This design was run with modified .lib files in place of the original ASAP7 PDK's. Gate delays, capacitances and power were changed (see the excerpt below), so these are not the results of the original ASAP7. The PDK's .lef, .gds and wire RC files are unchanged.

**src/rtl/dlx_mem_arbiter.sv**
```systemverilog
// dlx_mem_arbiter: merges N_PORTS DLX-style requesters onto one shared memory
// port with round-robin or fixed-priority arbitration and a per-transaction
// timeout that completes the access with an error response.
module dlx_mem_arbiter #(
  parameter int unsigned N_PORTS   = 2,
  parameter int unsigned ADDR_W    = 32,
  parameter int unsigned DATA_W    = 32,
  parameter int unsigned PRIO_MODE = 0,
  parameter int unsigned TIMEOUT   = 255,
  localparam int unsigned GID_W    = (N_PORTS > 1) ? $clog2(N_PORTS) : 1
) (
  input  logic                       clk,
  input  logic                       rst,
  input  logic [N_PORTS-1:0]         req_enable,
  input  logic [N_PORTS-1:0]         req_rnw,
  input  logic [N_PORTS*ADDR_W-1:0]  req_addr,
  input  logic [N_PORTS*DATA_W-1:0]  req_wdata,
  output logic [N_PORTS-1:0]         rsp_ready,
  output logic                       rsp_err,
  output logic [DATA_W-1:0]          rsp_rdata,
  output logic                       mem_enable,
  output logic                       mem_rnw,
  output logic [ADDR_W-1:0]          mem_addr,
  output logic [DATA_W-1:0]          mem_wdata,
  input  logic [DATA_W-1:0]          mem_rdata,
  input  logic                       mem_ready,
  output logic [GID_W-1:0]           grant_id,
  output logic                       busy
);

  localparam int unsigned CNT_W   = (TIMEOUT == 0) ? 1 : $clog2(TIMEOUT + 1);
  localparam int unsigned TO_LAST = (TIMEOUT == 0) ? 0 : TIMEOUT - 1;

  typedef enum logic [1:0] {
    ST_IDLE = 2'd0,
    ST_BUSY = 2'd1,
    ST_DONE = 2'd2
  } state_e;

  state_e               state_q, state_d;
  logic [GID_W-1:0]     last_grant_q, last_grant_d;
  logic [GID_W-1:0]     grant_q, grant_d;
  logic [CNT_W-1:0]     cnt_q, cnt_d;
  logic                 mem_enable_q, mem_enable_d;
  logic                 mem_rnw_q, mem_rnw_d;
  logic [ADDR_W-1:0]    mem_addr_q, mem_addr_d;
  logic [DATA_W-1:0]    mem_wdata_q, mem_wdata_d;
  logic [N_PORTS-1:0]   rsp_ready_q, rsp_ready_d;
  logic                 rsp_err_q, rsp_err_d;
  logic [DATA_W-1:0]    rsp_rdata_q, rsp_rdata_d;
  logic                 busy_q, busy_d;
  logic [GID_W-1:0]     win_c;
  logic                 timeout_hit_c;

  // Winner search; later loop iterations have higher precedence, so each loop
  // walks the search order backwards and the first candidate overwrites last.
  function automatic logic [GID_W-1:0] pick_winner(input logic [N_PORTS-1:0] req,
                                                   input logic [GID_W-1:0]   last);
    logic [GID_W-1:0] w;
    logic [GID_W-1:0] idx;
    w = '0;
    if (PRIO_MODE == 1) begin
      for (int i = int'(N_PORTS) - 1; i >= 0; i--) begin
        if (req[GID_W'(i)]) w = GID_W'(i);
      end
    end else begin
      for (int unsigned i = N_PORTS; i >= 1; i--) begin
        idx = GID_W'((32'(last) + i) % N_PORTS);
        if (req[idx]) w = idx;
      end
    end
    return w;
  endfunction

  // Arbitration result and timeout detection for the current cycle.
  always_comb begin
    win_c         = pick_winner(req_enable, last_grant_q);
    timeout_hit_c = (TIMEOUT != 0) && (cnt_q == CNT_W'(TO_LAST));
  end

  // Next-state and registered-output computation.
  always_comb begin
    state_d      = state_q;
    last_grant_d = last_grant_q;
    grant_d      = grant_q;
    cnt_d        = cnt_q;
    mem_enable_d = mem_enable_q;
    mem_rnw_d    = mem_rnw_q;
    mem_addr_d   = mem_addr_q;
    mem_wdata_d  = mem_wdata_q;
    rsp_ready_d  = '0;
    rsp_err_d    = 1'b0;
    rsp_rdata_d  = rsp_rdata_q;
    unique case (state_q)
      ST_IDLE: begin
        if (|req_enable) begin
          grant_d      = win_c;
          if (PRIO_MODE == 0) last_grant_d = win_c;
          mem_enable_d = 1'b1;
          mem_rnw_d    = req_rnw[win_c];
          mem_addr_d   = req_addr[win_c*ADDR_W +: ADDR_W];
          mem_wdata_d  = req_wdata[win_c*DATA_W +: DATA_W];
          cnt_d        = '0;
          state_d      = ST_BUSY;
        end
      end
      ST_BUSY: begin
        if (mem_ready) begin
          rsp_ready_d  = N_PORTS'(1) << grant_q;
          rsp_rdata_d  = mem_rdata;
          mem_enable_d = 1'b0;
          state_d      = ST_DONE;
        end else if (timeout_hit_c) begin
          rsp_ready_d  = N_PORTS'(1) << grant_q;
          rsp_err_d    = 1'b1;
          rsp_rdata_d  = '0;
          mem_enable_d = 1'b0;
          state_d      = ST_DONE;
        end else if (cnt_q != CNT_W'(TIMEOUT)) begin
          cnt_d = cnt_q + 1'b1;
        end
      end
      ST_DONE: begin
        cnt_d   = '0;
        state_d = ST_IDLE;
      end
      default: state_d = ST_IDLE;
    endcase
    busy_d = (state_d != ST_IDLE);
  end

  // State and output registers; reset abandons any in-flight access silently.
  always_ff @(posedge clk or negedge rst) begin
    if (!rst) begin
      state_q      <= ST_IDLE;
      last_grant_q <= GID_W'(N_PORTS - 1);
      grant_q      <= '0;
      cnt_q        <= '0;
      mem_enable_q <= 1'b0;
      mem_rnw_q    <= 1'b0;
      mem_addr_q   <= '0;
      mem_wdata_q  <= '0;
      rsp_ready_q  <= '0;
      rsp_err_q    <= 1'b0;
      rsp_rdata_q  <= '0;
      busy_q       <= 1'b0;
    end else begin
      state_q      <= state_d;
      last_grant_q <= last_grant_d;
      grant_q      <= grant_d;
      cnt_q        <= cnt_d;
      mem_enable_q <= mem_enable_d;
      mem_rnw_q    <= mem_rnw_d;
      mem_addr_q   <= mem_addr_d;
      mem_wdata_q  <= mem_wdata_d;
      rsp_ready_q  <= rsp_ready_d;
      rsp_err_q    <= rsp_err_d;
      rsp_rdata_q  <= rsp_rdata_d;
      busy_q       <= busy_d;
    end
  end

  assign rsp_ready  = rsp_ready_q;
  assign rsp_err    = rsp_err_q;
  assign rsp_rdata  = rsp_rdata_q;
  assign mem_enable = mem_enable_q;
  assign mem_rnw    = mem_rnw_q;
  assign mem_addr   = mem_addr_q;
  assign mem_wdata  = mem_wdata_q;
  assign grant_id   = grant_q;
  assign busy       = busy_q;

endmodule
```
**config.mk**
```make
export PLATFORM = asap7
export DESIGN_NAME = dlx_mem_arbiter
export DESIGN_NICKNAME = d
export VERILOG_FILES = /design/src/rtl/dlx_mem_arbiter.sv
export SDC_FILE = /design/constraint.sdc
export NUM_CORES = 1
export LEC_CHECK = 0
export BUFFER_PORTS_ARGS = -buffer_cell BUFx2_ASAP7_75t_R
export CAP_MARGIN = 5
export CORE_ASPECT_RATIO = 0.6
export CORE_MARGIN = 1.2
export CORE_UTILIZATION = 35
export CORNER = TC
export CTS_BUF_LIST = BUFx8_ASAP7_75t_R
export CTS_CLUSTER_DIAMETER = 50
export CTS_CLUSTER_SIZE = 12
export DETAILED_ROUTE_END_ITERATION = 10
export GPL_TIMING_DRIVEN = 0
export PLACE_DENSITY = 0.6
export SYNTH_ARGS = -nofsm -noshare
export SYNTH_HDL_FRONTEND = slang
export SYNTH_SLANG_ARGS = --single-unit
export TC_NLDM_LIB_FILES = /design/modified/asap7sc7p5t_AO_RVT_TT_nldm_211120.lib /design/modified/asap7sc7p5t_INVBUF_RVT_TT_nldm_220122.lib /design/modified/asap7sc7p5t_OA_RVT_TT_nldm_211120.lib /design/modified/asap7sc7p5t_SIMPLE_RVT_TT_nldm_211120.lib /design/modified/asap7sc7p5t_SEQ_RVT_TT_nldm_220123.lib
export TNS_END_PERCENT = 50
```
**constraint.sdc**
```tcl
# times in ps, capacitances in fF
create_clock -name clk -period 1450 [get_ports clk]
set_input_delay 72.5 -clock clk [delete_from_list [all_inputs] [get_ports clk]]
set_output_delay 72.5 -clock clk [all_outputs]
set_load 2 [all_outputs]
```
**asap7_excerpts/config.mk**
```make
# Some lines of asap7/config.mk
# The design's config.mk overrides what is set with ?=.
export DONT_USE_CELLS          = *x1p*_ASAP7* *xp*_ASAP7*
export DONT_USE_CELLS          += SDF* ICG*
export IO_PLACER_H             ?= M4
export IO_PLACER_V             ?= M5
export MIN_ROUTING_LAYER       ?= M2
export MIN_CLK_ROUTING_LAYER   ?= M4
export MAX_ROUTING_LAYER       ?= M7
```
**asap7_excerpts/tech.lef**
```lef
# Some lines of asap7/lef/asap7_tech_1x_201209.lef
LAYER M2
  TYPE ROUTING ;
  DIRECTION HORIZONTAL ;
  WIDTH 0.018 ;
  PITCH 0.045 0.036 ;
END M2
LAYER M3
  TYPE ROUTING ;
  DIRECTION VERTICAL ;
  PITCH 0.036 ;
  WIDTH 0.018 ;
END M3
LAYER M4
  TYPE ROUTING ;
  DIRECTION HORIZONTAL ;
  PITCH 0.048 ;
  WIDTH 0.024 ;
END M4
LAYER M5
  TYPE ROUTING ;
  DIRECTION VERTICAL ;
  PITCH 0.048 ;
  WIDTH 0.024 ;
END M5
LAYER M6
  TYPE ROUTING ;
  DIRECTION HORIZONTAL ;
  PITCH 0.064 ;
  WIDTH 0.032 ;
END M6
LAYER M7
  TYPE ROUTING ;
  DIRECTION VERTICAL ;
  PITCH 0.064 ;
  WIDTH 0.032 ;
  TYPE ROUTING ;
  DIRECTION VERTICAL ;
END M7
# Some lines of asap7/lef/asap7sc7p5t_28_R_1x_220121a.lef
SITE asap7sc7p5t
  CLASS CORE ;
  SIZE 0.054 BY 0.270 ;
END asap7sc7p5t
```
**asap7_excerpts/setRC.tcl**
```tcl
# Some lines of asap7/setRC.tcl
# kohm/um and fF/um, for estimates until the routed wires are extracted.
set_layer_rc -layer M2 -resistance 4.62311E-02 -capacitance 1.84542E-01
set_layer_rc -layer M3 -resistance 3.63251E-02 -capacitance 1.53955E-01
set_layer_rc -layer M4 -resistance 2.03083E-02 -capacitance 1.89434E-01
set_layer_rc -layer M5 -resistance 1.93005E-02 -capacitance 1.71593E-01
set_layer_rc -layer M6 -resistance 1.18619E-02 -capacitance 1.76146E-01
set_layer_rc -layer M7 -resistance 1.25311E-02 -capacitance 1.47030E-01
set_wire_rc -signal -resistance 3.23151E-02 -capacitance 1.73323E-01
set_wire_rc -clock -resistance 5.13971E-02 -capacitance 1.44549E-01
```
**asap7_excerpts/modified/cells.lib**
```liberty
/* modified .lib (not the original values) */
/* Excerpt of the modified library that the flow read. Cells: for some kinds of gate, the type with
   the most total area after synthesis (run 1). It also covers part of the worst setup path after
   synthesis (run 1). Delay tables are given for some arcs of that path, cut to the rows and columns
   near its slews and loads. Where several tables fit an arc's edges, the slowest sets its delay;
   tables that set no delay on this path are left out. The other tables are samples, cut to their
   first index points. Units and nominal conditions, the same in each file, are given once. Other
   cells, attributes and tables are omitted. */
/* /design/modified/asap7sc7p5t_AO_RVT_TT_nldm_211120.lib (modified) */
library (asap7sc7p5t_AO_RVT_TT_nldm_211120) {
  delay_model : table_lookup;
  capacitive_load_unit (1,ff);
  leakage_power_unit : "1pW";
  time_unit : "1ps";
  voltage_unit : "1V";
  input_threshold_pct_fall : 50;
  input_threshold_pct_rise : 50;
  nom_voltage : 0.7;
  output_threshold_pct_fall : 50;
  output_threshold_pct_rise : 50;
  slew_lower_threshold_pct_fall : 10;
  slew_lower_threshold_pct_rise : 10;
  slew_upper_threshold_pct_fall : 90;
  slew_upper_threshold_pct_rise : 90;
  lu_table_template (delay_template_7x7_x1) {
    variable_1 : input_net_transition;
    variable_2 : total_output_net_capacitance;
  }
  cell (AO221x1_ASAP7_75t_R) {
    area : 0.1458;
    pin (Y) {
      direction : output;
      function : "(A1 * A2) + (B1 * B2) + (C)";
      timing () {
        related_pin : "C";
        timing_sense : positive_unate;
        timing_type : combinational;
        when : "(A1 * !A2 * B1 * !B2)";
        cell_fall (delay_template_7x7_x1) {
          index_1 ("10, 20");
          index_2 ("0.72, 1.44");
          values ( \
            "48.3076, 53.9937", \
            "52.1899, 57.9021" \
          );
        }
      }
    }
    pin (A1) {
      direction : input;
      capacitance : 0.339775;
    }
    pin (A2) {
      direction : input;
      capacitance : 0.315076;
    }
    pin (B1) {
      direction : input;
      capacitance : 0.372842;
    }
    pin (B2) {
      direction : input;
      capacitance : 0.349167;
    }
    pin (C) {
      direction : input;
      capacitance : 0.346794;
    }
  }
  cell (AOI21x1_ASAP7_75t_R) {
    area : 0.11664;
    leakage_power () {
      value : 124.42;
    }
    pin (Y) {
      direction : output;
      function : "(!A1 * !B) + (!A2 * !B)";
    }
    pin (A1) {
      direction : input;
      capacitance : 0.801014;
    }
    pin (A2) {
      direction : input;
      capacitance : 0.693568;
    }
    pin (B) {
      direction : input;
      capacitance : 0.816746;
    }
  }
}
/* /design/modified/asap7sc7p5t_INVBUF_RVT_TT_nldm_220122.lib (modified) */
library (asap7sc7p5t_INVBUF_RVT_TT_nldm_211120) {
  lu_table_template (delay_template_7x7_x1) {
    variable_1 : input_net_transition;
    variable_2 : total_output_net_capacitance;
  }
  power_lut_template (power_template_7x7_x1) {
    variable_1 : input_transition_time;
    variable_2 : total_output_net_capacitance;
  }
  cell (BUFx2_ASAP7_75t_R) {
    area : 0.0729;
    leakage_power () {
      value : 173.261;
    }
    pin (Y) {
      direction : output;
      function : "A";
    }
    pin (A) {
      direction : input;
      capacitance : 0.496879;
    }
  }
  cell (BUFx3_ASAP7_75t_R) {
    area : 0.08748;
    pin (Y) {
      direction : output;
      function : "A";
      timing () {
        related_pin : "A";
        timing_sense : positive_unate;
        timing_type : combinational;
        cell_fall (delay_template_7x7_x1) {
          index_1 ("5, 10, 20");
          index_2 ("1.44, 2.88");
          values ( \
            "27.1224, 30.7527", \
            "29.8826, 33.5232", \
            "35.8967, 39.5053" \
          );
        }
      }
    }
    pin (A) {
      direction : input;
      capacitance : 0.585519;
    }
  }
  cell (INVx1_ASAP7_75t_R) {
    area : 0.04374;
    leakage_power () {
      value : 48.0893;
    }
    pin (Y) {
      direction : output;
      function : "!A";
      timing () {
        related_pin : "A";
        timing_sense : negative_unate;
        timing_type : combinational;
        cell_rise (delay_template_7x7_x1) {
          index_1 ("5, 10, 20");
          index_2 ("0.72, 1.44");
          values ( \
            "10.7061, 15.2539", \
            "13.484, 18.0046", \
            "17.9695, 23.6663" \
          );
        }
      }
      internal_power () {
        related_pin : "A";
        rise_power (power_template_7x7_x1) {
          index_1 ("5, 10");
          index_2 ("0.72, 1.44");
          values ( \
            "0.173854, 0.178403", \
            "0.166219, 0.17051" \
          );
        }
      }
    }
    pin (A) {
      direction : input;
      capacitance : 0.452547;
    }
  }
}
/* /design/modified/asap7sc7p5t_OA_RVT_TT_nldm_211120.lib (modified) */
library (asap7sc7p5t_OA_RVT_TT_nldm_211120) {
  lu_table_template (delay_template_7x7_x1) {
    variable_1 : input_net_transition;
    variable_2 : total_output_net_capacitance;
  }
  power_lut_template (power_template_7x7_x1) {
    variable_1 : input_transition_time;
    variable_2 : total_output_net_capacitance;
  }
  cell (OA211x2_ASAP7_75t_R) {
    area : 0.11664;
    leakage_power () {
      value : 183.797;
    }
    pin (Y) {
      direction : output;
      function : "(A1 * B * C) + (A2 * B * C)";
      timing () {
        related_pin : "A2";
        timing_sense : positive_unate;
        timing_type : combinational;
        cell_fall (delay_template_7x7_x1) {
          index_1 ("40, 80");
          index_2 ("1.44, 2.88, 5.76");
          values ( \
            "57.7374, 63.0485, 71.6925", \
            "72.48, 78.0632, 86.9485" \
          );
        }
      }
      internal_power () {
        related_pin : "C";
        when : "(!A1 * A2 * B)";
        rise_power (power_template_7x7_x1) {
          index_1 ("5, 10");
          index_2 ("1.44, 2.88, 5.76");
          values ( \
            "0.233537, 0.241208, 0.251009", \
            "0.231091, 0.238935, 0.249409" \
          );
        }
      }
    }
    pin (A1) {
      direction : input;
      capacitance : 0.375831;
    }
    pin (A2) {
      direction : input;
      capacitance : 0.398019;
    }
    pin (B) {
      direction : input;
      capacitance : 0.303235;
    }
    pin (C) {
      direction : input;
      capacitance : 0.31143;
    }
  }
}
/* /design/modified/asap7sc7p5t_SIMPLE_RVT_TT_nldm_211120.lib (modified) */
library (asap7sc7p5t_SIMPLE_RVT_TT_nldm_211120) {
  lu_table_template (delay_template_7x7_x1) {
    variable_1 : input_net_transition;
    variable_2 : total_output_net_capacitance;
  }
  cell (AND3x1_ASAP7_75t_R) {
    area : 0.08748;
    leakage_power () {
      value : 100.76;
    }
    pin (Y) {
      direction : output;
      function : "(A * B * C)";
      timing () {
        related_pin : "A";
        timing_sense : positive_unate;
        timing_type : combinational;
        cell_rise (delay_template_7x7_x1) {
          index_1 ("5, 10");
          index_2 ("0.72, 1.44");
          values ( \
            "23.6555, 27.7404", \
            "25.0549, 29.191" \
          );
        }
      }
    }
    pin (A) {
      direction : input;
      capacitance : 0.454111;
    }
    pin (B) {
      direction : input;
      capacitance : 0.425822;
    }
    pin (C) {
      direction : input;
      capacitance : 0.425263;
    }
  }
  cell (NAND2x1_ASAP7_75t_R) {
    area : 0.08748;
    leakage_power () {
      value : 107.658;
    }
    pin (Y) {
      direction : output;
      function : "(!A) + (!B)";
      timing () {
        related_pin : "A";
        timing_sense : negative_unate;
        timing_type : combinational;
        cell_rise (delay_template_7x7_x1) {
          index_1 ("5, 10");
          index_2 ("0.72, 1.44, 2.88");
          values ( \
            "12.3487, 15.8761, 22.7561", \
            "14.3901, 18.0333, 24.8903" \
          );
        }
      }
    }
    pin (A) {
      direction : input;
      capacitance : 0.970379;
    }
    pin (B) {
      direction : input;
      capacitance : 0.970524;
    }
  }
  cell (NOR2x1_ASAP7_75t_R) {
    area : 0.08748;
    leakage_power () {
      value : 77.139;
    }
    pin (Y) {
      direction : output;
      function : "(!A * !B)";
      timing () {
        related_pin : "A";
        timing_sense : negative_unate;
        timing_type : combinational;
        cell_rise (delay_template_7x7_x1) {
          index_1 ("5, 10, 20");
          index_2 ("0.72, 1.44, 2.88");
          values ( \
            "17.2828, 22.5074, 32.7999", \
            "20.0828, 25.3486, 35.6946", \
            "24.5283, 30.3878, 40.7893" \
          );
        }
      }
    }
    pin (A) {
      direction : input;
      capacitance : 0.811102;
    }
    pin (B) {
      direction : input;
      capacitance : 0.823916;
    }
  }
  cell (OR3x1_ASAP7_75t_R) {
    area : 0.08748;
    leakage_power () {
      value : 77.0535;
    }
    pin (Y) {
      direction : output;
      function : "(A) + (B) + (C)";
      timing () {
        related_pin : "C";
        timing_sense : positive_unate;
        timing_type : combinational;
        cell_fall (delay_template_7x7_x1) {
          index_1 ("20, 40, 80");
          index_2 ("0.72, 1.44, 2.88");
          values ( \
            "62.325, 69.5086, 81.3598", \
            "69.7008, 76.9552, 88.8884", \
            "80.262, 87.8246, 100.172" \
          );
        }
      }
    }
    pin (A) {
      direction : input;
      capacitance : 0.567849;
    }
    pin (B) {
      direction : input;
      capacitance : 0.53094;
    }
    pin (C) {
      direction : input;
      capacitance : 0.531214;
    }
  }
  cell (TIEHIx1_ASAP7_75t_R) {
    area : 0.04374;
    leakage_power () {
      value : 0.719003;
    }
    pin (H) {
      direction : output;
      function : "1";
    }
  }
}
/* /design/modified/asap7sc7p5t_SEQ_RVT_TT_nldm_220123.lib (modified) */
library (asap7sc7p5t_SEQ_RVT_TT_nldm_220123) {
  lu_table_template (delay_template_7x7) {
    variable_1 : input_net_transition;
    variable_2 : total_output_net_capacitance;
  }
  power_lut_template (passive_power_template_7x1) {
    variable_1 : input_transition_time;
  }
  cell (DFFASRHQNx1_ASAP7_75t_R) {
    area : 0.37908;
    leakage_power () {
      value : 432.832;
    }
    pin (QN) {
      direction : output;
      function : "IQN";
      timing () {
        related_pin : "CLK";
        timing_sense : non_unate;
        timing_type : rising_edge;
        cell_fall (delay_template_7x7) {
          index_1 ("5, 10");
          index_2 ("2.88, 5.76");
          values ( \
            "110.907, 133.065", \
            "113.76, 135.918" \
          );
        }
      }
    }
    pin (CLK) {
      direction : input;
      capacitance : 0.3194;
      internal_power () {
        when : "(!D * !RESETN * !SETN * !QN)";
        rise_power (passive_power_template_7x1) {
          index_1 ("5, 10");
          values ( \
            "0.491306, 0.485959" \
          );
        }
      }
    }
    pin (D) {
      direction : input;
      capacitance : 0.387559;
    }
    pin (RESETN) {
      direction : input;
      capacitance : 0.510455;
    }
    pin (SETN) {
      direction : input;
      capacitance : 0.74482;
    }
    ff (IQN,IQNN) {
      clear : "!SETN";
      clocked_on : "CLK";
      next_state : "!D";
      preset : "!RESETN";
    }
  }
}
```
The following results are with the modified .lib, not the original.
* After elaboration in Yosys (flattened, before gate mapping)
Index checks and enable logic that the tools add are counted.
** Word-level totals
- Bits in registers :: 114
- Latch bits :: 0
- RAM bits :: 0
- ROM bits :: 0
- Bits of input ports :: 167
- Output and inout port bits :: 103
- Logic and storage cells :: 69
- Memories kept :: 0
** Cells by class
- Add/sub/neg operators :: 3
- Multipliers :: 0
- Div/mod/pow operators :: 0
- Magnitude comparators :: 3
- Eq/ne operators :: 9
- Shift operators :: 3
- Multiplexer cells :: 29
- Bitwise logic cells :: 0
- Reduce and logical (&&, ||, !) cells :: 10
** Operator list (count)
- $shiftx A64 B7 Y32 :: 2
- $mux W32 :: 2
- $mux W8 :: 4
- $pmux W8 S3 :: 1
- $mux W1 :: 14
- $mux W2 :: 6
- $add A8 B1 Y8 const B :: 1
- $eq A8 B8 Y1 const B :: 1
- $ne A2 B2 Y1 const B :: 4
- $ne A8 B8 Y1 const B :: 1
- $lt A1 B2 Y1 const B :: 3
- $reduce_bool A2 Y1 :: 3
- $reduce_and A5 Y1 :: 1
- $pmux W2 S2 :: 1
- $reduce_and A2 Y1 :: 2
- $ne A3 B3 Y1 const B :: 1
- $reduce_and A3 Y1 :: 1
- $reduce_bool A3 Y1 :: 1
- $add A1 B1 Y1 const B :: 2
- $eq A2 B1 Y1 const B :: 1
- $eq A2 B2 Y1 const B :: 1
- $logic_not A2 Y1 :: 1
- $pmux W1 S2 :: 1
- $reduce_or A2 Y1 :: 1
- $shl A1 B1 Y2 const A :: 1

* Longest topological paths before layout
Gate-level depths: netlist (run 1).
- Depth in word-level cells :: 7
- Mapped depth :: 7
- Gate-level depth less buffers :: 5

* Worst setup path after synthesis (run 1)
OpenSTA, ideal clock, no wires.
- Path kind :: reg-to-reg
- Start point :: register cnt_q[1]
- End point :: register cnt_q[7]
- Arrival :: 511.8 ps
- Path slack :: 923.8 ps
- Cell stages (with the launch flop) :: 7
- Buffers on the path :: 1
- Period minus slack after synthesis :: 526.2 ps
- Cells stage by stage :: DFFASRHQNx1 > OR3x2 > OR2x2 > OR3x1 > OA211x2 > AO221x1 > BUFx3
** On the way
- Longest elaborated chain between the ends :: 5
- Elaborated cells between the ends (all ways) :: 10
** Ends and longest elaborated chain
- from (decl) :: line 43 : logic [CNT_W-1:0] cnt_q, cnt_d;
- from (signal assigned) :: line 151 : cnt_q <= cnt_d;
- $add A8 B1 Y8 :: line 120 : cnt_d = cnt_q + 1'b1;
- $mux W8 :: line 119 : end else if (cnt_q != CNT_W'(TIMEOUT)) begin
- $mux W8 :: line 113 : end else if (timeout_hit_c) begin
- $mux W8 :: line 108 : if (mem_ready) begin
- $pmux W8 S3 :: line 94 : unique case (state_q)
Parallel ways exist; a longest one is shown, timed or not. The select of a mux whose other input is x is not followed.
A chain may end at the register's enable or synchronous reset.

* Worst setup path in the final report (run 1)
Ends and elaborated chain as after synthesis.

* Cells and area after synthesis (run 1), for the excerpt's cell types
** Cells by type
- DFFASRHQNx1 :: count 114, total area 43.215 µm²
- INVx1 :: count 184, total area 8.048 µm²
- OA211x2 :: count 68, total area 7.932 µm²
- AOI21x1 :: count 65, total area 7.582 µm²
- NAND2x1 :: count 68, total area 5.949 µm²
- BUFx2 :: count 48, total area 3.499 µm²
- BUFx3 :: count 27, total area 2.362 µm²
- AND3x1 :: count 8, total area 0.700 µm²
- AO221x1 :: count 4, total area 0.583 µm²
- OR3x1 :: count 5, total area 0.437 µm²
- NOR2x1 :: count 4, total area 0.350 µm²
- TIEHIx1 :: count 1, total area 0.044 µm²
- types not in the excerpt (13) :: count 63, total area 7.130 µm²
- total :: count 659, total area 87.830 µm²

* Worst setup path after synthesis (run 1), arc by arc
OpenSTA, ideal clock, no wires.
** Start of the path
- Path kind :: reg-to-reg
- Clock arrival at the launching flip-flop :: 0.0 ps
** Arcs
- DFFASRHQNx1 :: timing arc CLK->QN, edge in and out rise->fall, input transition 0.0 ps, fanout 6, load 3.60 fF, cell delay 113.6 ps
- OR3x2 :: timing arc A->Y, edge in and out fall->fall, input transition 70.5 ps, fanout 5, load 3.04 fF, cell delay 109.4 ps
- OR2x2 :: timing arc B->Y, edge in and out fall->fall, input transition 42.8 ps, fanout 4, load 1.72 fF, cell delay 69.1 ps
- OR3x1 :: timing arc C->Y, edge in and out fall->fall, input transition 27.8 ps, fanout 4, load 2.47 fF, cell delay 80.9 ps
- OA211x2 :: timing arc A2->Y, edge in and out fall->fall, input transition 49.0 ps, fanout 1, load 0.35 fF, cell delay 57.0 ps
- AO221x1 :: timing arc C->Y, edge in and out fall->fall, input transition 16.1 ps, fanout 1, load 0.59 fF, cell delay 49.6 ps
- BUFx3 :: timing arc A->Y, edge in and out fall->fall, input transition 18.3 ps, fanout 1, load 0.39 fF, cell delay 32.2 ps
** At the end point
- Arrival :: 511.8 ps
- Required time :: 1435.6 ps
- Path slack :: 923.8 ps

The following results are with the modified .lib, not the original.
==> results of run 1 <==
-- power breakdown --
| group | leakage, nW | internal, W | switching (W) |
|---|---|---|---|
| registers | 30.3 | 0.000286 | 0.0000218 |
| clock network | 7.30 | 0.0000730 | 0.0000298 |
| logic | 65.3 | 0.000173 | 0.000116 |
-- per-layer routing --
| layer | wire [um] | vias to the layer above | track usage [%] |
|---|---|---|---|
| M7 | 0 | - | 0 |
| M4 | 298 | 198 | 4.84 |
| M6 | 0 | 0 | 0 |
| M2 | 1020 | 3898 | 21.4 |
| M1 | - | 2775 | - |
| M5 | 218 | 0 | 4.64 |
| M3 | 916 | 534 | 13.3 |
-- synthesized netlist by cell type (all sizes together) --
master / instances / share of area [%]
INV: 184 / 9.2
DFFASRHQN: 114 / 49
BUF: 78 / 7.2
NAND2: 68 / 6.8
OA211: 68 / 9.0
AOI21: 65 / 8.6
AO32: 33 / 4.4
AND3: 8 / 0.80
AO21: 7 / 0.71
OAI21: 6 / 0.80
OR3: 6 / 0.61
OA21: 5 / 0.58
AO221: 4 / 0.66
NOR2: 4 / 0.40
AND2: 3 / 0.30
AND4: 1 / 0.12
AO22: 1 / 0.15
OA31: 1 / 0.25
OR2: 1 / 0.10
OR4: 1 / 0.12
TIEHI: 1 / 0.050
-- registers in the layout, indices dropped and copies added (netlist names), 2 cells and up --
name,count
rsp_ready,2
cnt_q,8
mem_wdata,32
mem_addr,32
state_q,2
rsp_rdata,32
-- what timing repair did --
action,CTS,global route
hold buffers,2,0
resized for setup,0,0
hold endpoints to repair,44,0
-- worst register-to-register path: cells and delay by family (launching register included) --
kind | cells | stage delay, ps
AO/OA/AOI/OAI | 2 | 112
buffers and inverters | 1 | 34
flip-flops | 1 | 130
AND/OR/NAND/NOR | 3 | 283
-- per-stage QoR --
stage	total power (W)	hold slack, ps	util [%]	worst slack (ps)	cells
3_5_place_dp	0.000605	69.4	47.9	893	1132
2_1_floorplan	0.000507	28.5	-	924	772
5_1_grt	0.000722	8.61	49.9	869	1166
4_1_cts	0.000705	10.1	49.9	886	1166
6_report	0.000700	14.6	49.9	883	1166
3_3_place_gp	0.000603	92.1	47.5	891	1129
-- cells by family after synthesis --
logic type / Yosys count / synth area share [%]
buffers and inverters: 262 / 16.3
flip-flops: 114 / 49.2
AO/OA/AOI/OAI: 190 / 25.2
other: 1 / 0.0498
AND/OR/NAND/NOR: 92 / 9.21
-- final cells by class --
type	count	area share (%)
well taps	88	2.13
clock buffers	22	3.19
plain buffers	78	5.22
multi-input cells	282	25.1
tie cells	114	4.13
clock inverters	10	0.556
inverters	184	6.67
flip-flops and latches	114	35.8
repair buffers	274	17.2
-- worst max path at each step --
stage                                    start                        end  slack (ps)  cells past startpoint
after floorplan           cnt_q[1]$_DFFE_PN0P_       cnt_q[7]$_DFFE_PN0P_         924                      6
after detailed placement  cnt_q[1]$_DFFE_PN0P_       cnt_q[7]$_DFFE_PN0P_         893                      6
after global routing      cnt_q[6]$_DFFE_PN0P_  rsp_rdata[26]$_DFFE_PN0P_         869                      6
after CTS                 cnt_q[1]$_DFFE_PN0P_       cnt_q[7]$_DFFE_PN0P_         886                      6
final                     cnt_q[1]$_DFFE_PN0P_       cnt_q[7]$_DFFE_PN0P_         883                      6
after global placement    cnt_q[1]$_DFFE_PN0P_       cnt_q[7]$_DFFE_PN0P_         891                      6
==> impl_metrics.yaml, run 1 <==
status:
  status: "finished, final reports clean"
setup_path:
  r2r-end: "cnt_q[7]$_DFFE_PN0P_"
  path_class: "flip-flop to flip-flop"
  max_stage_delay_ps: 130
  cp_top_family: "simple AND/OR/NAND/NOR gates"
  cp-start-kind: "flip-flop"
  r2r_setup_slack_ps: 883
  crit_arrival_ps: 664
  worstSetupEndpointType: "flip-flop"
  critPathBufInv: 1
  crit_fanout: 6
  worstReg2RegStart: "cnt_q[1]$_DFFE_PN0P_"
  reg2reg_depth: 6
  required_ps: 1547
  crit_chain: "OR3x2, OR2x2, OR3x1, OA211x2, AO221x1, BUFx3"
  slowest_stage: "DFFASRHQNx1"
clock_tree:
  clk_pin_slew_ps: 22
  root_buffer: "BUFx8"
  insertion_delay_ps: 104
  clock-sinks: 114
  clockBufferDepth: 2
  cts_max_level: 4
  numCtsBuffers: 17
  cts_tree: "built"
  cts_setup_buffers: 0
yosys:
  syn_area_sq_um: 87.8
  syn_avg_cell_area_sq_um: 0.133
  synth_seq_cells: 114
  ys_types: 25
  yosysSeqAreaShare_pct: 49.2
  synthCells: 659
  yosys_warnings: 1
routing:
  ant_nets: 0
  vias: 7405
  avgViaCountPerCell: 6.35
  dr.pass1.iters: 4
  routed_wirelength_mm: 2.45
  wire_per_inst_um: 2.10
  post-route-drc-count: 0
  drtIter0Drc: 195
timing:
  fmax_mhz: 1760
  setup_viol: 0
  setup_tns_ps: 0
  grt_setup_unrepaired: "false"
  min_period_ps: 567
  timing.final.max_slew_violations: 0
  hold_violations: 0
  max_slew_margin_pct: 66.3
  min_period_over_period_pct: 39.1
  worst-slew-pin-transition_ps: 108
  fin_skew_ps: 5.82
floorplanning:
  dieArea_sq_um: 335
  coreArea_sq_um: 242
  row_count: 44
  start_util_pct: 36.3
  die_x_um: 22.9
  die_y_um: 14.7
  io_pins: 270
run:
  drv_cap: 0
grt:
  grt_pass1_vias: 6657
  grt.total_usage_pct: 8.82
  overflow: 0
  grt_first_pass_wirelength_mm: 3.68
  grt_max_degree: 45
finish:
  regArea_sq_um: 43.2
  layout_common_cells: "318 x BUFx2, 185 x INVx1, 114 x DFFASRHQNx1, 114 x TIEHIx1"
  multi_input_area_sq_um: 30.2
  nets: 1232
  final_common_cell: "BUFx2"
  area_delta_synth_final_pct: 37.3
  diodes: 0
  finish.instance_area_sq_um: 121
  fillers: 1409
  drive_gt1_share_pct: 42.9
place:
  placed_area_sq_um: 116
  dp_hpwl_mm: 1.98
  io_buffer_count: 269
  gp_congestion: 0.559
power:
  max-vdd-ir-drop_uv: 1310
  power_leakage_nw: 103
  p_per_area_nw_per_um2: 5800
worst_hold_path:
  hold_path.class: "input port to flip-flop"
  min_from: "req_enable[1]"
  hold_depth: 4
  whs_endpoint: "last_grant_q$_DFFE_PN1P_"
Power figures use the tool's default switching activity.
==> inputs of run 2 (changes only) <==
--- a/config.mk
+++ b/config.mk
@@ -5,6 +5,7 @@
 export SDC_FILE = /design/constraint.sdc
 export NUM_CORES = 1
 export LEC_CHECK = 0
+export ABC_AREA = 1
 export BUFFER_PORTS_ARGS = -buffer_cell BUFx2_ASAP7_75t_R
 export CAP_MARGIN = 5
 export CORE_ASPECT_RATIO = 0.6
@@ -16,7 +17,7 @@
 export CTS_CLUSTER_SIZE = 12
 export DETAILED_ROUTE_END_ITERATION = 10
 export GPL_TIMING_DRIVEN = 0
-export PLACE_DENSITY = 0.6
+export PLACE_DENSITY = 0.62
 export SYNTH_ARGS = -nofsm -noshare
 export SYNTH_HDL_FRONTEND = slang
 export SYNTH_SLANG_ARGS = --single-unit
==> constraint.sdc (replaced) <==
# times in ps, capacitances in fF
create_clock -name clk -period 470 [get_ports clk]
set_input_delay 23.5 -clock clk [delete_from_list [all_inputs] [get_ports clk]]
set_output_delay 23.5 -clock clk [all_outputs]
set_load 2 [all_outputs]
The following results are with the modified .lib, not the original.
==> run 2 against run 1 <==
Net effect: global-route usage increased by 0.67 points; first-iteration DRC count decreased by 13%; via count increased by 19%; power increased to 3.4 times the previous value; synthesized area increased by 3.8%; worst hold slack got worse by 7.9 ps; critical path type unchanged; wire length increased by 16%; non-clock buffer count increased by 307; fmax increased by 23%.
==> impl_metrics.yaml, run 2 <==
yosys:
  yosysSeqAreaShare_pct: 47.4
  synthAdderAreaFrac_pct: 0
  synth_area_leaders: "DFFASRHQNx1 47%, OAI22x1 16%, OAI21x1 9.7%"
  synth_xor_area_share_pct: 0
  synthCells: 616
  yosysTopAreaCell: "DFFASRHQNx1"
  syn_area_sq_um: 91.2
  synth_top_cells_by_count: "115 x INVx1, 114 x DFFASRHQNx1, 97 x OAI22x1, 76 x OAI21x1, 70 x NOR2x1"
  syn_avg_cell_area_sq_um: 0.148
  ys_types: 23
  synth-compound-area-share_pct: 26.4
  yosys_warnings: 1
  synthFlopType: "DFFASRHQNx1"
  async_flop_share_pct: 100
  synth_top_area_share_pct: 47.4
  synthSimpleGateAreaFrac_pct: 15.7
  synth_seq_cells: 114
  synth_comb_area_leader: "compound AO/OA/AOI/OAI gates"
  yosysMostFrequentCell: "INVx1"
finish:
  fin_cells: 1466
  nets: 1531
  diodes: 0
  drive_gt1_share_pct: 51.6
  area_delta_synth_final_pct: 63.4
  fillers: 1336
  final_common_cell: "BUFx2"
  layout_common_cells: "633 x BUFx2, 117 x INVx1, 114 x DFFASRHQNx1, 114 x TIEHIx1, 97 x OAI22x1"
  final_core_util_pct: 59.0
power:
  p_total_w: 0.00237
  switching_share_pct: 26.9
  intPower_w: 0.00173
  power.switching_w: 0.000638
  clkPwrFrac_pct: 14.7
  max-vdd-ir-drop_uv: 5400
  p_per_area_nw_per_um2: 15900
  comb_power_share_pct: 45.2
  power_leakage_nw: 133
  sequentialPowerShare_pct: 40.0
grt:
  grt_first_pass_wirelength_mm: 4.12
  overflow: 0
  grt.total_usage_pct: 9.49
  grt_max_degree: 47
  grt_pass1_vias: 7863
setup_path:
  worstSetupEndpointType: "flip-flop"
  cp-start-kind: "flip-flop"
  max_stage_delay_ps: 111
  crit_fanout: 10
  slowest_stage: "DFFASRHQNx1"
  crit_chain: "NAND2x1, NOR2x2, BUFx6f, BUFx3, OAI21x1, BUFx2, OAI22x1, BUFx2"
  critPathBufInv: 4
  path_class: "flip-flop to flip-flop"
  required_ps: 549
  crit_arrival_ps: 540
  cpMostUsedCell: "BUFx2"
  cp_top_family: "buffers and inverters"
place:
  dp_hpwl_mm: 2.03
  dp_cells: 1090
  io_buffer_count: 269
  gp_congestion: 0.557
clock_tree:
  clockBufferDepth: 2
  cts_max_level: 4
  cts_tree: "built"
  insertion_delay_ps: 107
  clock-sinks: 114
  clk_pin_slew_ps: 22
  cts_resized: 0
  cts_setup_buffers: 0
  numCtsBuffers: 17
  root_buffer: "BUFx8"
routing:
  avgViaCountPerCell: 5.99
  ant_nets: 0
  drtIter0Drc: 169
  dr.pass1.iters: 3
  vias: 8786
  post-route-drc-count: 0
  wl_m4_um: 321
  m2Wirelength_mm: 1.08
  dr_wl_m3_mm: 1.28
  routed_wirelength_mm: 2.85
  wire_per_inst_um: 1.94
worst_hold_path:
  hold_path.class: "input port to flip-flop"
timing:
  whs_ps: 6.70
  max_slew_margin_pct: 35.8
  min_period_over_period_pct: 98.1
  worst-slew-pin-transition_ps: 205
  min_period_ps: 461
  setup_viol: 0
  setup_tns_ps: 0
  timing.final.max_slew_violations: 0
  fin_skew_ps: 5.71
  hold_violations: 0
  fmax_mhz: 2170
floorplanning:
  die_x_um: 23.2
  start_util_pct: 36.1
  row_count: 45
  coreArea_sq_um: 253
  io_pins: 270
  die_y_um: 14.9
  dieArea_sq_um: 346
run:
  drv_cap: 0
status:
  status: "finished, final reports clean"
## run 2: final timing paths
kind | from | end | slack [ps] | cells past startpoint
max | state_q[1]$_DFF_PN0_ | mem_addr[21]$_DFFE_PN0P_ | 9 | 8
min | mem_rdata[24] | rsp_rdata[24]$_DFFE_PN0P_ | 7 | 5
max reg2reg | state_q[1]$_DFF_PN0_ | mem_addr[21]$_DFFE_PN0P_ | 9 | 8
min reg2reg | rsp_rdata[15]$_DFFE_PN0P_ | rsp_rdata[15]$_DFFE_PN0P_ | 87 | 1
max in group asynchronous | rst | last_grant_q$_DFFE_PN1P_ | 277 | 5
min in group asynchronous | rst | mem_addr[21]$_DFFE_PN0P_ | 19 | 5
## run 2: metal layers
metal,up-vias,GRT usage (%)
M7,-,0
M1,3369,-
M6,0,0
M5,2,3.80
M4,204,5.04
M3,603,16.3
M2,4608,21.9
## run 2: area by class of cell
| cell class | count | area [sq um] | area share (%) |
|---|---|---|---|
| Tap cell | 90 | 2.62 | 1.76 |
| Clock inverter | 5 | 0.277 | 0.186 |
| Sequential cell | 114 | 43.2 | 29.0 |
| Multi-Input combinational cell | 340 | 38.3 | 25.7 |
| Tie cell | 114 | 4.99 | 3.35 |
| Buffer | 43 | 4.34 | 2.92 |
| Timing Repair Buffer | 616 | 45.4 | 30.5 |
| Inverter | 118 | 5.25 | 3.52 |
| Clock buffer | 26 | 4.55 | 3.05 |
## run 2: power by group through the flow
stage	sequential (W)	combinational [W]	clock (W)
finish	0.000949	0.00107	0.000349
global route	0.000956	0.00112	0.000365
CTS	0.000947	0.00102	0.000353
detailed placement	0.000961	0.000874	0
global placement	0.000964	0.000868	0
floorplan	0.000948	0.000584	0
## run 2: timing repair
item                       in CTS  in global routing
hold endpoints to repair      140                 76
setup endpoints to repair       0                  0
hold buffers                  227                118
## run 2: per-stage QoR
step	area, sq um	worst slack [ps]
detailed placement	119	52.0
floorplan	96.1	93.3
finish	149	8.92
global placement	118	21.0
CTS	140	21.4
global route	149	-4.20
## run 2: kinds of logic after synthesis
logic type / count (synthesis)
simple gates: 157
flops: 114
compound gates: 183
buf+inv: 161
other cells: 1
## run 2: tightest hold or removal path, cell delays in order
cell and delay [ps]:
BUFx2 25, BUFx2 30, BUFx2 31, NAND2x1 15
OAI22x1 12
==> inputs of run 3 (changes only) <==
--- a/config.mk
+++ b/config.mk
@@ -12,12 +12,11 @@
 export CORE_MARGIN = 1.2
 export CORE_UTILIZATION = 35
 export CORNER = TC
-export CTS_BUF_LIST = BUFx8_ASAP7_75t_R
 export CTS_CLUSTER_DIAMETER = 50
 export CTS_CLUSTER_SIZE = 12
 export DETAILED_ROUTE_END_ITERATION = 10
 export GPL_TIMING_DRIVEN = 0
-export PLACE_DENSITY = 0.62
+export PLACE_DENSITY = 0.61
 export SYNTH_ARGS = -nofsm -noshare
 export SYNTH_HDL_FRONTEND = slang
 export SYNTH_SLANG_ARGS = --single-unit
The following results are with the modified .lib, not the original.
==> run 3 against run 2 <==
Net effect: count of clock-buffer cells in the layout fell by 6; the run now ends with hold timing unresolved; critical path type unchanged; clock power fell by 1%; utilization rose by 4.4 points; design area rose by 7.5%; sequential share of layout area fell by 2.0 points.
==> impl_metrics.yaml, run 3 (synthesis gave the netlist of run 2 again) <==
routing:
  vias: 9649
  m2Wirelength_mm: 1.08
  post-route-drc-count: 0
  drtIter0Drc: 110
  routed_wirelength_mm: 3.06
  wire_per_inst_um: 1.89
  avgViaCountPerCell: 5.96
  dr.pass1.iters: 4
  ant_nets: 0
  wl_m4_um: 352
  dr_wl_m3_mm: 1.43
setup_path:
  crit_fanout: 10
  cpMostUsedCell: "BUFx2"
  reg2reg_depth: 8
  cp-start-kind: "flip-flop"
  worstSetupEndpointType: "flip-flop"
  required_ps: 582
  crit_chain: "NAND2x1, NOR2x2, BUFx6f, BUFx3, OAI21x1, BUFx2, OAI22x1, BUFx2"
  critPathBufInv: 4
  slowest_stage: "DFFASRHQNx1"
  cp_top_family: "buffers and inverters"
  cp.depth: 8
  path_class: "flip-flop to flip-flop"
  crit_arrival_ps: 575
  max_stage_delay_ps: 114
finish:
  area_delta_synth_final_pct: 75.7
  nets: 1685
  final_common_cell: "BUFx2"
  finish.instance_area_sq_um: 160
  diodes: 0
  multi_input_area_sq_um: 38.3
  regArea_sq_um: 43.2
  drive_gt1_share_pct: 56.6
  fillers: 1267
  fin_cells: 1620
  final_core_util_pct: 63.4
  layout_common_cells: "787 x BUFx2, 115 x INVx1, 114 x DFFASRHQNx1, 114 x TIEHIx1, 97 x OAI22x1"
place:
  dp_hpwl_mm: 2.00
  io_buffer_count: 269
  dp_cells: 1090
  gp_congestion: 0.550
  placed_area_sq_um: 119
floorplanning:
  start_util_pct: 36.1
  die_x_um: 23.2
  dieArea_sq_um: 346
  die_y_um: 14.9
  coreArea_sq_um: 253
  io_pins: 270
  row_count: 45
power:
  p_total_w: 0.00250
  max-vdd-ir-drop_uv: 5650
  p_per_area_nw_per_um2: 15600
  power_leakage_nw: 150
clock_tree:
  clk_pin_slew_ps: 23
  cts_resized: 0
  cts_tree: "built"
  insertion_delay_ps: 141
  numCtsBuffers: 17
  cts_max_level: 4
  root_buffer: "BUFx4"
  cts_setup_buffers: 0
  clockBufferDepth: 2
  clock-sinks: 114
timing:
  fmax_mhz: 2160
  min_period_ps: 464
  timing.final.max_slew_violations: 0
  min_period_over_period_pct: 98.6
  whs_ps: -85.5
  setup_viol: 0
  worst-slew-pin-transition_ps: 188
  max_slew_margin_pct: 41.1
  hold_violations: 22
  fin_skew_ps: 7.24
worst_hold_path:
  hold_depth: 3
  hold_path.class: "input port to flip-flop"
grt:
  grt_max_degree: 45
  grt.total_usage_pct: 9.47
  grt_pass1_vias: 8085
  overflow: 0
  grt_first_pass_wirelength_mm: 4.14
status:
  status: "finished, violations left"
  violations: "hold timing"
run:
  drv_cap: 0
-- run 3: stage by stage --
stage	setup WS [ps]	setup TNS (ps)	hold slack (ps)
4_1_cts	24.0	0	-92.7
3_5_place_dp	55.1	0	41.0
5_1_grt	-2.47	-2.78	-93.5
3_3_place_gp	12.4	0	61.1
2_1_floorplan	93.3	0	-20.5
6_report	6.38	0	-85.5
-- run 3: area by class of cell --
type	instances	share of cell area, %
timing repair buffer	770	35.4
sequential	114	27.0
multi-input combinational	340	23.9
inverter	118	3.28
tie	114	3.11
buffer	43	2.71
clock buffer	20	2.32
tap	90	1.64
clock inverter	11	0.583
-- run 3: worst register-to-register path, stage delays in order, from the launching register on --
cell,delay (ps)
DFFASRHQNx1,114
NAND2x1,30
NOR2x2,41
BUFx6f,51
BUFx3,64
OAI21x1,33
BUFx2,44
OAI22x1,16
BUFx2,42
-- run 3: power by group --
group | internal, W | switching (W) | leakage [nW]
combinational | 0.000708 | 0.000494 | 113
clock | 0.000238 | 0.000106 | 7.92
sequential | 0.000865 | 0.0000856 | 29.1
-- run 3: path summary, 6_finish.rpt --
check / from / end / slack [ps]
setup / recovery: state_q[1]$_DFF_PN0_ / mem_addr[18]$_DFFE_PN0P_ / 6
hold / removal: req_wdata[54] / mem_wdata[22]$_DFFE_PN0P_ / -85
setup reg to reg: state_q[1]$_DFF_PN0_ / mem_addr[18]$_DFFE_PN0P_ / 6
hold reg to reg: grant_id$_DFFE_PN0P_ / rsp_ready[0]$_DFF_PN0_ / 84
max in group asynchronous: rst / last_grant_q$_DFFE_PN1P_ / 294
min in group asynchronous: rst / mem_addr[4]$_DFFE_PN0P_ / 13
-- run 3: layer usage --
metal	vias to the layer above	part of all wire [%]	track usage, %
M3	701	47	16.3
M5	0	6.6	4.53
M4	197	11	4.32
M7	-	0	0
M6	0	0	0
M1	3677	-	-
M2	5074	35	21.8
-- run 3: what timing repair did --
| action | 4_1_cts | 5_1_grt |
|---|---|---|
| setup endpoints to repair | 0 | 0 |
| hold endpoints to repair | 188 | 85 |
| hold buffers | 226 | 273 |
